[src/rtl/fp_operand_unpack_if.sv]
// Handshake/bus bundle for fp_operand_unpack: operand pair in, unpacked fields out.
// EXP_SIZE / MANTIS_SIZE default from the `EXP_SIZE / `MANTIS_SIZE macros when defined.
`ifndef EXP_SIZE
`define EXP_SIZE 8
`endif
`ifndef MANTIS_SIZE
`define MANTIS_SIZE 23
`endif

interface fp_operand_unpack_if #(
    parameter int EXP_SIZE    = `EXP_SIZE,
    parameter int MANTIS_SIZE = `MANTIS_SIZE
);
    localparam int W = 1 + EXP_SIZE + MANTIS_SIZE;

    logic                   in_valid;
    logic                   in_ready;
    logic [W-1:0]           in_A;
    logic [W-1:0]           in_B;
    logic                   op_sub;
    logic                   out_valid;
    logic                   out_ready;
    logic                   sign_A;
    logic                   sign_B;
    logic [EXP_SIZE-1:0]    exp_A;
    logic [EXP_SIZE-1:0]    exp_B;
    logic [MANTIS_SIZE-1:0] mantis_A;
    logic [MANTIS_SIZE-1:0] mantis_B;
    logic [2:0]             type_A;
    logic [2:0]             type_B;

    modport master (
        output in_valid, in_A, in_B, op_sub, out_ready,
        input  in_ready, out_valid, sign_A, sign_B, exp_A, exp_B,
               mantis_A, mantis_B, type_A, type_B
    );

    modport slave (
        input  in_valid, in_A, in_B, op_sub, out_ready,
        output in_ready, out_valid, sign_A, sign_B, exp_A, exp_B,
               mantis_A, mantis_B, type_A, type_B
    );
endinterface

[src/rtl/fp_operand_unpack.sv]
// FP add/sub operand unpack stage: splits and classifies an operand pair into registered fields.
// FP_UNPACK_SKID_EN adds a one-entry skid register so in_ready is registered.
`ifndef EXP_SIZE
`define EXP_SIZE 8
`endif
`ifndef MANTIS_SIZE
`define MANTIS_SIZE 23
`endif

module fp_operand_unpack #(
    parameter int EXP_SIZE    = `EXP_SIZE,
    parameter int MANTIS_SIZE = `MANTIS_SIZE
) (
    input logic              clk,
    input logic              rst,
    fp_operand_unpack_if.slave bus
);
    localparam int W = 1 + EXP_SIZE + MANTIS_SIZE;

    typedef enum logic [2:0] {
        T_ZERO      = 3'b000,
        T_INF       = 3'b001,
        T_SUBNORMAL = 3'b010,
        T_NORMAL    = 3'b011,
        T_NAN       = 3'b100
    } fp_type_e;

    typedef struct packed {
        logic                   sign_a;
        logic [EXP_SIZE-1:0]    exp_a;
        logic [MANTIS_SIZE-1:0] mant_a;
        fp_type_e               type_a;
        logic                   sign_b;
        logic [EXP_SIZE-1:0]    exp_b;
        logic [MANTIS_SIZE-1:0] mant_b;
        fp_type_e               type_b;
    } fields_t;

    function automatic fp_type_e classify(input logic [EXP_SIZE-1:0]    e,
                                          input logic [MANTIS_SIZE-1:0] m);
        fp_type_e t;
        if (e == '0)
            t = (m == '0) ? T_ZERO : T_SUBNORMAL;
        else if (e == '1)
            t = (m == '0) ? T_INF : T_NAN;
        else
            t = T_NORMAL;
        return t;
    endfunction

    fields_t in_fields;
    fields_t main_q;
    logic    main_valid_q;
    logic    in_ready_w;
    logic    accept;
    logic    consume;

    always_comb begin
        in_fields        = '0;
        in_fields.sign_a = bus.in_A[W-1];
        in_fields.exp_a  = bus.in_A[W-2:MANTIS_SIZE];
        in_fields.mant_a = bus.in_A[MANTIS_SIZE-1:0];
        in_fields.type_a = classify(in_fields.exp_a, in_fields.mant_a);
        in_fields.exp_b  = bus.in_B[W-2:MANTIS_SIZE];
        in_fields.mant_b = bus.in_B[MANTIS_SIZE-1:0];
        in_fields.type_b = classify(in_fields.exp_b, in_fields.mant_b);
        // Subtraction folds into B's sign; a NaN keeps its payload sign untouched.
        in_fields.sign_b = (in_fields.type_b == T_NAN) ? bus.in_B[W-1]
                                                       : (bus.in_B[W-1] ^ bus.op_sub);
    end

    assign accept  = bus.in_valid && in_ready_w;
    assign consume = main_valid_q && bus.out_ready;

`ifdef FP_UNPACK_SKID_EN
    fields_t skid_q;
    logic    skid_valid_q;

    assign in_ready_w = !skid_valid_q;

    always_ff @(posedge clk or posedge rst) begin
        if (rst) begin
            main_q       <= '0;
            main_valid_q <= 1'b0;
            skid_q       <= '0;
            skid_valid_q <= 1'b0;
        end else if (!main_valid_q || consume) begin
            // Main frees up: drain skid first to keep FIFO order; accept is blocked while skid is full.
            if (skid_valid_q) begin
                main_q       <= skid_q;
                skid_valid_q <= 1'b0;
            end else if (accept) begin
                main_q       <= in_fields;
                main_valid_q <= 1'b1;
            end else begin
                main_valid_q <= 1'b0;
            end
        end else if (accept) begin
            skid_q       <= in_fields;
            skid_valid_q <= 1'b1;
        end
    end
`else
    assign in_ready_w = !main_valid_q || bus.out_ready;

    always_ff @(posedge clk or posedge rst) begin
        if (rst) begin
            main_q       <= '0;
            main_valid_q <= 1'b0;
        end else if (accept) begin
            main_q       <= in_fields;
            main_valid_q <= 1'b1;
        end else if (bus.out_ready) begin
            main_valid_q <= 1'b0;
        end
    end
`endif

    assign bus.in_ready  = in_ready_w;
    assign bus.out_valid = main_valid_q;
    assign bus.sign_A    = main_q.sign_a;
    assign bus.exp_A     = main_q.exp_a;
    assign bus.mantis_A  = main_q.mant_a;
    assign bus.type_A    = main_q.type_a;
    assign bus.sign_B    = main_q.sign_b;
    assign bus.exp_B     = main_q.exp_b;
    assign bus.mantis_B  = main_q.mant_b;
    assign bus.type_B    = main_q.type_b;
endmodule

[src/flat_wrapper.sv]
// flat-port wrapper written by rule: the top's interface ports become plain ports
module fp_operand_unpack_flat 
#(
    parameter int EXP_SIZE    = `EXP_SIZE,
    parameter int MANTIS_SIZE = `MANTIS_SIZE
)
  (clk, rst, bus_in_valid, bus_in_A, bus_in_B, bus_op_sub, bus_out_ready, bus_in_ready, bus_out_valid, bus_sign_A, bus_sign_B, bus_exp_A, bus_exp_B, bus_mantis_A, bus_mantis_B, bus_type_A, bus_type_B);
  fp_operand_unpack_if #(.EXP_SIZE(EXP_SIZE), .MANTIS_SIZE(MANTIS_SIZE)) bus_i ();
  input logic clk;
  input logic rst;
  input wire logic [$bits(bus_i.in_valid)-1:0] bus_in_valid;
  input wire logic [$bits(bus_i.in_A)-1:0] bus_in_A;
  input wire logic [$bits(bus_i.in_B)-1:0] bus_in_B;
  input wire logic [$bits(bus_i.op_sub)-1:0] bus_op_sub;
  input wire logic [$bits(bus_i.out_ready)-1:0] bus_out_ready;
  output wire logic [$bits(bus_i.in_ready)-1:0] bus_in_ready;
  output wire logic [$bits(bus_i.out_valid)-1:0] bus_out_valid;
  output wire logic [$bits(bus_i.sign_A)-1:0] bus_sign_A;
  output wire logic [$bits(bus_i.sign_B)-1:0] bus_sign_B;
  output wire logic [$bits(bus_i.exp_A)-1:0] bus_exp_A;
  output wire logic [$bits(bus_i.exp_B)-1:0] bus_exp_B;
  output wire logic [$bits(bus_i.mantis_A)-1:0] bus_mantis_A;
  output wire logic [$bits(bus_i.mantis_B)-1:0] bus_mantis_B;
  output wire logic [$bits(bus_i.type_A)-1:0] bus_type_A;
  output wire logic [$bits(bus_i.type_B)-1:0] bus_type_B;
  assign bus_i.in_valid = bus_in_valid;
  assign bus_i.in_A = bus_in_A;
  assign bus_i.in_B = bus_in_B;
  assign bus_i.op_sub = bus_op_sub;
  assign bus_i.out_ready = bus_out_ready;
  assign bus_in_ready = bus_i.in_ready;
  assign bus_out_valid = bus_i.out_valid;
  assign bus_sign_A = bus_i.sign_A;
  assign bus_sign_B = bus_i.sign_B;
  assign bus_exp_A = bus_i.exp_A;
  assign bus_exp_B = bus_i.exp_B;
  assign bus_mantis_A = bus_i.mantis_A;
  assign bus_mantis_B = bus_i.mantis_B;
  assign bus_type_A = bus_i.type_A;
  assign bus_type_B = bus_i.type_B;
  fp_operand_unpack #(.EXP_SIZE(EXP_SIZE), .MANTIS_SIZE(MANTIS_SIZE)) u_core (.clk(clk), .rst(rst), .bus(bus_i));
endmodule
[config.mk]
export PLATFORM = ihp-sg13g2
export DESIGN_NAME = fp_operand_unpack_flat
export DESIGN_NICKNAME = d
export VERILOG_FILES = /design/src/rtl/fp_operand_unpack_if.sv /design/src/rtl/fp_operand_unpack.sv /design/src/flat_wrapper.sv
export SDC_FILE = /design/constraint.sdc
export NUM_CORES = 1
export LEC_CHECK = 0
export BUFFER_PORTS_ARGS = -buffer_cell sg13g2_buf_4
export CAP_MARGIN = 20
export CORE_MARGIN = 20
export CORE_UTILIZATION = 48
export DETAILED_ROUTE_END_ITERATION = 6
export GPL_TIMING_DRIVEN = 0
export PLACE_DENSITY = 0.8
export SETUP_SLACK_MARGIN = 0.1
export SLEW_MARGIN = 30
export SYNTH_ARGS = -nofsm -noshare
export SYNTH_HDL_FRONTEND = slang
export SYNTH_SLANG_ARGS = --single-unit
[constraint.sdc]
create_clock -name clk -period 1.7 [get_ports clk]
set_input_delay 0.085 -clock clk [delete_from_list [all_inputs] [get_ports clk]]
set_output_delay 0.085 -clock clk [all_outputs]
set_load 0.005 [all_outputs]
# [Word level (Yosys, flattened, before mapping)]
# Index checks and enable logic that the tools add are counted.
[word_totals] inputBits=69 out_inout_bits=72 ff_bits=71 elab_cells=32
[classes] muxes=11 n_eq_ne=3 n_reduce_logical=8 n_bitwise=1
[ops] cell="$logic_not 23->1" count=2
[ops] cell="$mux 3" count=6
[ops] cell="$eq 8x8->1 const B" count=2
[ops] cell="$logic_not 8->1" count=2
[ops] cell="$mux 2" count=2
[ops] cell="$eq 3x3->1 const B" count=1
[ops] cell="$mux 1" count=3
[ops] cell="$reduce_bool 2->1" count=1
[ops] cell="$logic_and 1x1->1" count=1
[ops] cell="$logic_not 1->1" count=1
[ops] cell="$logic_or 1x1->1" count=1
[ops] cell="$xor 1x1->1" count=1

# [Logic depth before layout (Yosys ltp)]
# Gate-level depths: netlist (run 1).
[logic_depth] word_depth=6 mapped_depth=6 mapped_depth_nobuf=5

# [Least setup slack after synthesis (run 1)]
# No wires, ideal clock.
[synth_path] kind="register to register" startpoint="register u_core.main_valid_q (netlist: u_core.bus.out_valid)" endpoint="register u_core.main_q (netlist bit u_core.bus.mantis_B[3])" setup_ns=0.122 stages_incl_launch_ff=6 slack_ns=0.891 synth_period_minus_slack_ns=0.809 path_buffers=2 t_arrival_ns=0.688 required_ns=1.578 path_cell_list="dfrbpq_1 nand2b_2 nand2_1 buf_4 buf_4 mux2_1"
[synth_via] elab_chain_cells=3
[synth_lines] item="from (decl)" line="fp_operand_unpack.sv:53" rtl="logic main_valid_q;"
[synth_lines] item="from (signal assigned)" line="fp_operand_unpack.sv:109" rtl="main_valid_q <= 1'b0;"
[synth_lines] item="from (signal assigned)" line="fp_operand_unpack.sv:112" rtl="main_valid_q <= 1'b1;"
[synth_lines] item="from (signal assigned)" line="fp_operand_unpack.sv:114" rtl="main_valid_q <= 1'b0;"
[synth_lines] item="$logic_not 1->1" line="fp_operand_unpack.sv:104" rtl="assign in_ready_w = !main_valid_q || bus.out_ready;"
[synth_lines] item="$logic_or 1x1->1" line="fp_operand_unpack.sv:104"
[synth_lines] item="via bus_in_ready" line="flat_wrapper.sv:16" rtl="output wire logic [$bits(bus_i.in_ready)-1:0] bus_in_ready;"
[synth_lines] item="$logic_and 1x1->1" line="fp_operand_unpack.sv:72" rtl="assign accept = bus.in_valid && in_ready_w;"
[synth_lines] item="to (signal assigned)" line="fp_operand_unpack.sv:111" rtl="main_q <= in_fields;"
[synth_lines] item="to (decl)" line="fp_operand_unpack.sv:52" rtl="fields_t main_q;"
# The timed path passes the listed nets, and every way through them passes these cells.
# A chain may end at the register's enable or synchronous reset.

# [Worst setup path in the final report (run 1)]
[layout_path] startpoint="register u_core.main_valid_q (netlist: u_core.bus.out_valid)" endpoint="register u_core.main_q (netlist bit u_core.bus.mantis_B[20])"
[layout_via] elab_chain_cells=3
[layout_lines] item="$logic_not 1->1" line="fp_operand_unpack.sv:104"
[layout_lines] item="$logic_or 1x1->1" line="fp_operand_unpack.sv:104"
[layout_lines] item="$logic_and 1x1->1" line="fp_operand_unpack.sv:72"
# Every way passes these cells.

==> reports/qor.csv, run 1 <==
metric;value;unit
postSynthCellCount;201;
drv_fanout;1;
synth_mux_area_share;22.0;%
crit_required;1.91;ns
crit_arrival;1.35;ns
ys_types;22;
synth.most_common_cell;dfrbpq_1;
h-tree-depth;4;
worstSetupStartpointType;flip-flop;
synth_area;5460;um2
metal4_length;184;um
ys_seq_area_share;63.8;%
tns;0;ns
area_growth;67.2;%
fp-row-count;27;
cts_tree;done;
drive_above_1_share;38.9;%
drv_slew;0;
yosys-top-cells-area;dfrbpq_1, mux2_1, buf_8;
via_per_inst;5.70;
critPathTopFamily;buffers and inverters;
grtUsageTotal;9.29;%
numCtsBuffers;17;
synth_top_area_cell;dfrbpq_1;
fmax;873;MHz
worst-path-max-fanout;8;
drt_first_iter_violations;106;
path_class;reg2reg;
routed_wirelength;14500;um
cts-root-buf;buf_4;
relSlewSlack;89.6;%
setup_viol;0;
coreArea;10800;um2
fin_crit;1.15;ns
synthTopCellsByCount;dfrbpq_1, mux2_1, nor4_1;
initial_core_util;50.4;%
grt_antenna_before_repair;0;
synth-simple-area-share;9.15;%
ant_nets;0;
grt_overflow;0;
final_net_count;512;
route.detailed.drc;0;
end_kind;flip-flop;
place_hpwl;10700;um
ios;141;
die_area;21500;um2
wirelength_metal2;8350;um
clock_sinks;71;
clk_pin_slew;0.03;ns
die_x;147;um
taps;0;
tightest_slew;0.262;ns
rsz0062_at_grt;no;
synth_top_area_share;63.8;%
ir_worst_vdd;6510;uV
antenna_cells;0;
grt_pass1_wl;21600;um
gp_congestion;0.583;
synth_compound_area_share;1.33;%
dp_cells;359;
hold_class;in2reg;
cap_violations;0;
instances_no_fill;450;
r2r_slack;0.55;ns
critical_path.max_stage_delay;0.23;ns
synthesis.nets;270;
vias;2565;
skew;0.00214;ns
hold_viol;0;
synth_xor_xnor_area_share;0;%
crit_chain;nand2b_2, nand2_1, buf_4, buf_8, buf_1, mux2_1;
wl_metal3;5950;um
clock_path_buffers;2;
total_leakage_power;221;nW
status;complete, but fails checks;
violations;max-fanout violations;
grt_max_degree;17;
insertion_delay;0.33;ns
cellPowerDensity;495;nW/um2
synth_comb_area_leader;multiplexers;
synth_ff_type;dfrbpq_1;
period_share;67.4;%
first_global_vias;2831;
cp_slowest_cell;buf_1;
critPathBufInv;3;
postSynthAreaPerCell;27.1;um2
post_drt_wl_per_cell;32.2;um
drt-pass1-iter-count;4;
ys_ff_latch;71;
yosysWarningCount;1;
portBuffers;140;
fp.dieH;147;um
## path summary, 6_finish.rpt
check	to	cells past startpoint	startpoint
max in group asynchronous	u_core.bus.mantis_B[1]	5	rst
min in group asynchronous	u_core.bus.mantis_A[6]	3	rst
max	u_core.bus.mantis_B[20]	6	u_core.bus.out_valid
max reg2reg	u_core.bus.mantis_B[20]	6	u_core.bus.out_valid
min	u_core.bus.sign_B	4	bus_in_B[31]
min reg2reg	u_core.bus.type_B[0]	2	u_core.bus.type_B[0]
## power by group
part	total (W)	switching (W)	internal, W
logic	0.000757	0.000230	0.000527
clock network	0.00117	0.000448	0.000724
registers	0.00259	0.0000880	0.00250
total	0.00451	0.000766	0.00375
## per-stage QoR
step | hold slack (ns) | worst slack [ns] | power (W) | util, % | area, um2
2_1_floorplan | 0.182 | 0.169 | 0.00280 | - | 5460
3_3_place_gp | 0.252 | -0.316 | 0.00324 | 69.2 | 7490
3_5_place_dp | 0.256 | 0.561 | 0.00326 | 70.4 | 7620
4_1_cts | 0.0339 | 0.555 | 0.00453 | 84.2 | 9120
5_1_grt | 0.0293 | 0.492 | 0.00466 | 84.2 | 9120
6_report | 0.0443 | 0.555 | 0.00451 | 84.2 | 9120
## placed cells by master, fill, tap and decap left out, types with 8 or more instances in the layout
cell type / count
buf_1: 18
buf_4: 144
buf_8: 22
inv_1: 13
nor4_1: 8
mux2_1: 65
dlygate4sd3_1: 65
dfrbpq_1: 71
## cell type report
| class | count | area, um2 |
|---|---|---|
| Timing Repair Buffer | 223 | 3220 |
| Clock inverter | 9 | 49.0 |
| Buffer | 9 | 185 |
| Inverter | 4 | 21.8 |
| Sequential cell | 71 | 3480 |
| Multi-Input combinational cell | 117 | 1770 |
| Clock buffer | 17 | 392 |
| Fill cell | 322 | 1710 |
## timing repair
item | 4_1_cts | 5_1_grt
endpoints found under the hold margin | 64 | 0
resized for setup | 0 | 0
hold buffers | 65 | 0
setup buffers | 0 | 0
## worst register-to-register path: cells and delay by family (launching register included)
family	cells	stage delay, ns
simple gates	2	0.15
buf+inv	3	0.45
mux	1	0.23
flops	1	0.21
## flip-flops by register name, indices dropped and copies added, names as in the netlist
name                  flops
u_core.bus.type_B         3
u_core.bus.mantis_B      23
u_core.bus.type_A         3
u_core.bus.mantis_A      23
u_core.bus.exp_A          8
u_core.bus.sign_B         1
u_core.bus.exp_B          8
u_core.bus.out_valid      1
u_core.bus.sign_A         1
## cell families (layout without fill, tap and decap cells)
kind of cell	count (synthesis)	in the layout
AO/OA/AOI/OAI	7	7
flip-flops	71	71
AND/OR/NAND/NOR	44	44
multiplexers	66	66
buffers and inverters	13	262
## routing by layer
metal / share of wire (%) / vias up / GRT usage [%]
Metal1: - / 1298 / -
Metal5: 0.097 / - / 0
Metal2: 58 / 1228 / 25.6
Metal4: 1.3 / 2 / 0.0859
Metal3: 41 / 37 / 13.1
No activity file was read; power rests on OpenSTA's default activity.
==> run 2, diff against run 1 <==
- clock period: 1.7 -> 1.1 ns (I/O delays scaled with it)
==> run 2 against run 1 <==
  * The run still ends with max-fanout violations unresolved
  * Sequential cell count unchanged
  * Clock skew about the same
  * Power increased by 56%
  * Combinational power increased by 60%
  * First-iteration DRC count decreased by 8.5%
  * Final cell count increased by 0.67%
  * Worst setup slack got worse by 0.41 ns
  * Via count about the same
  * Sequential power increased by 54%
  * Critical path type is now in2reg
  * Highest routed layer is now Metal4
==> reports/qor.csv, run 2 (same netlist as run 1, synthesis figures left out) <==
metric;value;unit;change
status;complete, but fails checks;;
violations;max-fanout violations;;
coreArea;10800;um2;unchanged
die_x;147;um;unchanged
fp.dieH;147;um;unchanged
relSlewSlack;90.1;%;+0.51 points
hold_viol;0;;unchanged
gp_congestion;0.579;;-0.74%
cts-root-buf;buf_4;;
vias;2566;;+0.039%
ios;141;;unchanged
tightest_slew;0.249;ns;-0.0127 ns
crit_required;1.31;ns;-0.60 ns
hold_class;in2reg;;
final_common_cell;buf_4;;
worst-path-max-fanout;3;;-5
drt-pass1-iter-count;5;;+1
end_kind;flip-flop;;
routed_wirelength;14900;um;+2.5%
antenna_cells;0;;unchanged
skew;0.00239;ns;+0.000248 ns
drt_first_iter_violations;97;;-8.5%
r2r_slack;0.14;ns;-0.41 ns
total_leakage_power;216;nW;-2.3%
tns;0;ns;unchanged
via_per_inst;5.66;;-0.62%
numCtsBuffers;17;;unchanged
fmax;1040;MHz;
drv_slew;0;;unchanged
grt_max_degree;17;;unchanged
setup_viol;0;;unchanged
final_net_count;515;;+0.59%
h-tree-depth;4;;unchanged
first_global_vias;2751;;-2.8%
cellPowerDensity;758;nW/um2;+53%
worstSetupStartpointType;primary input;;
drv_fanout;1;;unchanged
crit_arrival;1.17;ns;-0.18 ns
p_total;0.00704;W;+56%
taps;0;;unchanged
ant_nets;0;;unchanged
post_drt_wl_per_cell;32.8;um;+1.9%
fin_crit;0.960;ns;
grtUsageTotal;9.38;%;+0.088 points
place_hpwl;10800;um;+0.49%
utilization;85.8;%;+1.5 points
grt_pass1_wl;21600;um;about the same
clock_sinks;71;;unchanged
clock_path_buffers;2;;unchanged
clk_pin_slew;0.03;ns;about the same
ir_worst_vdd;7660;uV;+18%
portBuffers;140;;unchanged
setup_slack;0.140;ns;-0.415 ns
rsz0062_at_grt;yes;;
mostFrequentLayoutCells;buf_4, dfrbpq_1, mux2_1;;
path_class;in2reg;;
cts_tree;done;;
grt_overflow;0;;unchanged
area_growth;70.2;%;
route.detailed.drc;0;;unchanged
grt_antenna_before_repair;0;;unchanged
fp-row-count;27;;unchanged
period_share;87.3;%;
die_area;21500;um2;unchanged
cap_violations;0;;unchanged
place_ws;-0.155;ns;-0.716 ns
initial_core_util;50.4;%;unchanged
insertion_delay;0.33;ns;about the same
drive_above_1_share;41.3;%;+2.4 points
==> run 2: cell count changes in the layout (fill, tap and decap cells not counted) <==
| cell | change |
|---|---|
| nor3_2 | +2 |
| inv_2 | +1 |
| nand2_1 | -1 |
| nand2_2 | +1 |
| dlygate4sd3_1 | -5 |
| dlygate4sd2_1 | +5 |
| buf_4 | -2 |
| buf_1 | -5 |
| nor3_1 | -2 |
| buf_8 | +9 |
| inv_1 | -1 |
| buf_2 | +1 |
==> run 2: report_power, final <==
group	internal (W)	switching (W)	total, W
logic	0.000843	0.000368	0.00121
registers	0.00386	0.000142	0.00400
clock network	0.00112	0.000708	0.00183
==> run 2: area by class of cell <==
cell class	count	area, um2
flip-flops and latches	71	3480
repair buffers	226	3350
multi-input cells	117	1790
fillers	302	1540
clock buffers	17	392
plain buffers	9	203
clock inverters	9	49.0
inverters	4	23.6
==> run 2: through the flow <==
| step | hold slack [ns] | std cells | cell area, um2 |
|---|---|---|---|
| global route | 0.0332 | 453 | 9290 |
| finish | 0.0428 | 453 | 9290 |
| CTS | 0.0348 | 450 | 9180 |
| detailed placement | 0.225 | 359 | 7620 |
| floorplan | 0.152 | 201 | 5460 |
| global placement | 0.222 | 341 | 7490 |
==> run 2: critical path, cell delays in order <==
cell	delay (ns)
dlygate4sd3_1	0.36
buf_4	0.08
nor4_2	0.13
nand4_1	0.16
nor2_2	0.12
mux2_1	0.18
nand2b_1	0.07
==> run 2: repair_timing <==
item	4_1_cts	5_1_grt
hold buffers	65	0
endpoints found under the setup margin	56	38
pin swaps	0	5
gates resized for setup	14	17
setup buffers	0	3
endpoints found under the hold margin	64	0
==> run 2: path summary, 6_finish.rpt <==
check	startpoint	end	cells past startpoint
max in group asynchronous	rst	u_core.bus.mantis_A[17]	6
worst max register to register	u_core.bus.out_valid	u_core.bus.mantis_B[8]	6
worst min-delay path	bus_in_B[31]	u_core.bus.sign_B	4
min in group asynchronous	rst	u_core.bus.mantis_B[16]	3
worst max-delay path	bus_in_B[13]	u_core.bus.sign_B	7
worst min register to register	u_core.bus.type_B[0]	u_core.bus.type_B[0]	2
==> run 2: layer usage <==
metal / GRT usage, % / up-vias / wire, um
Metal1: - / 1307 / -
Metal3: 13.0 / 47 / 5850
Metal2: 26.0 / 1212 / 8810
Metal5: 0 / - / 0
Metal4: 0.129 / 0 / 202
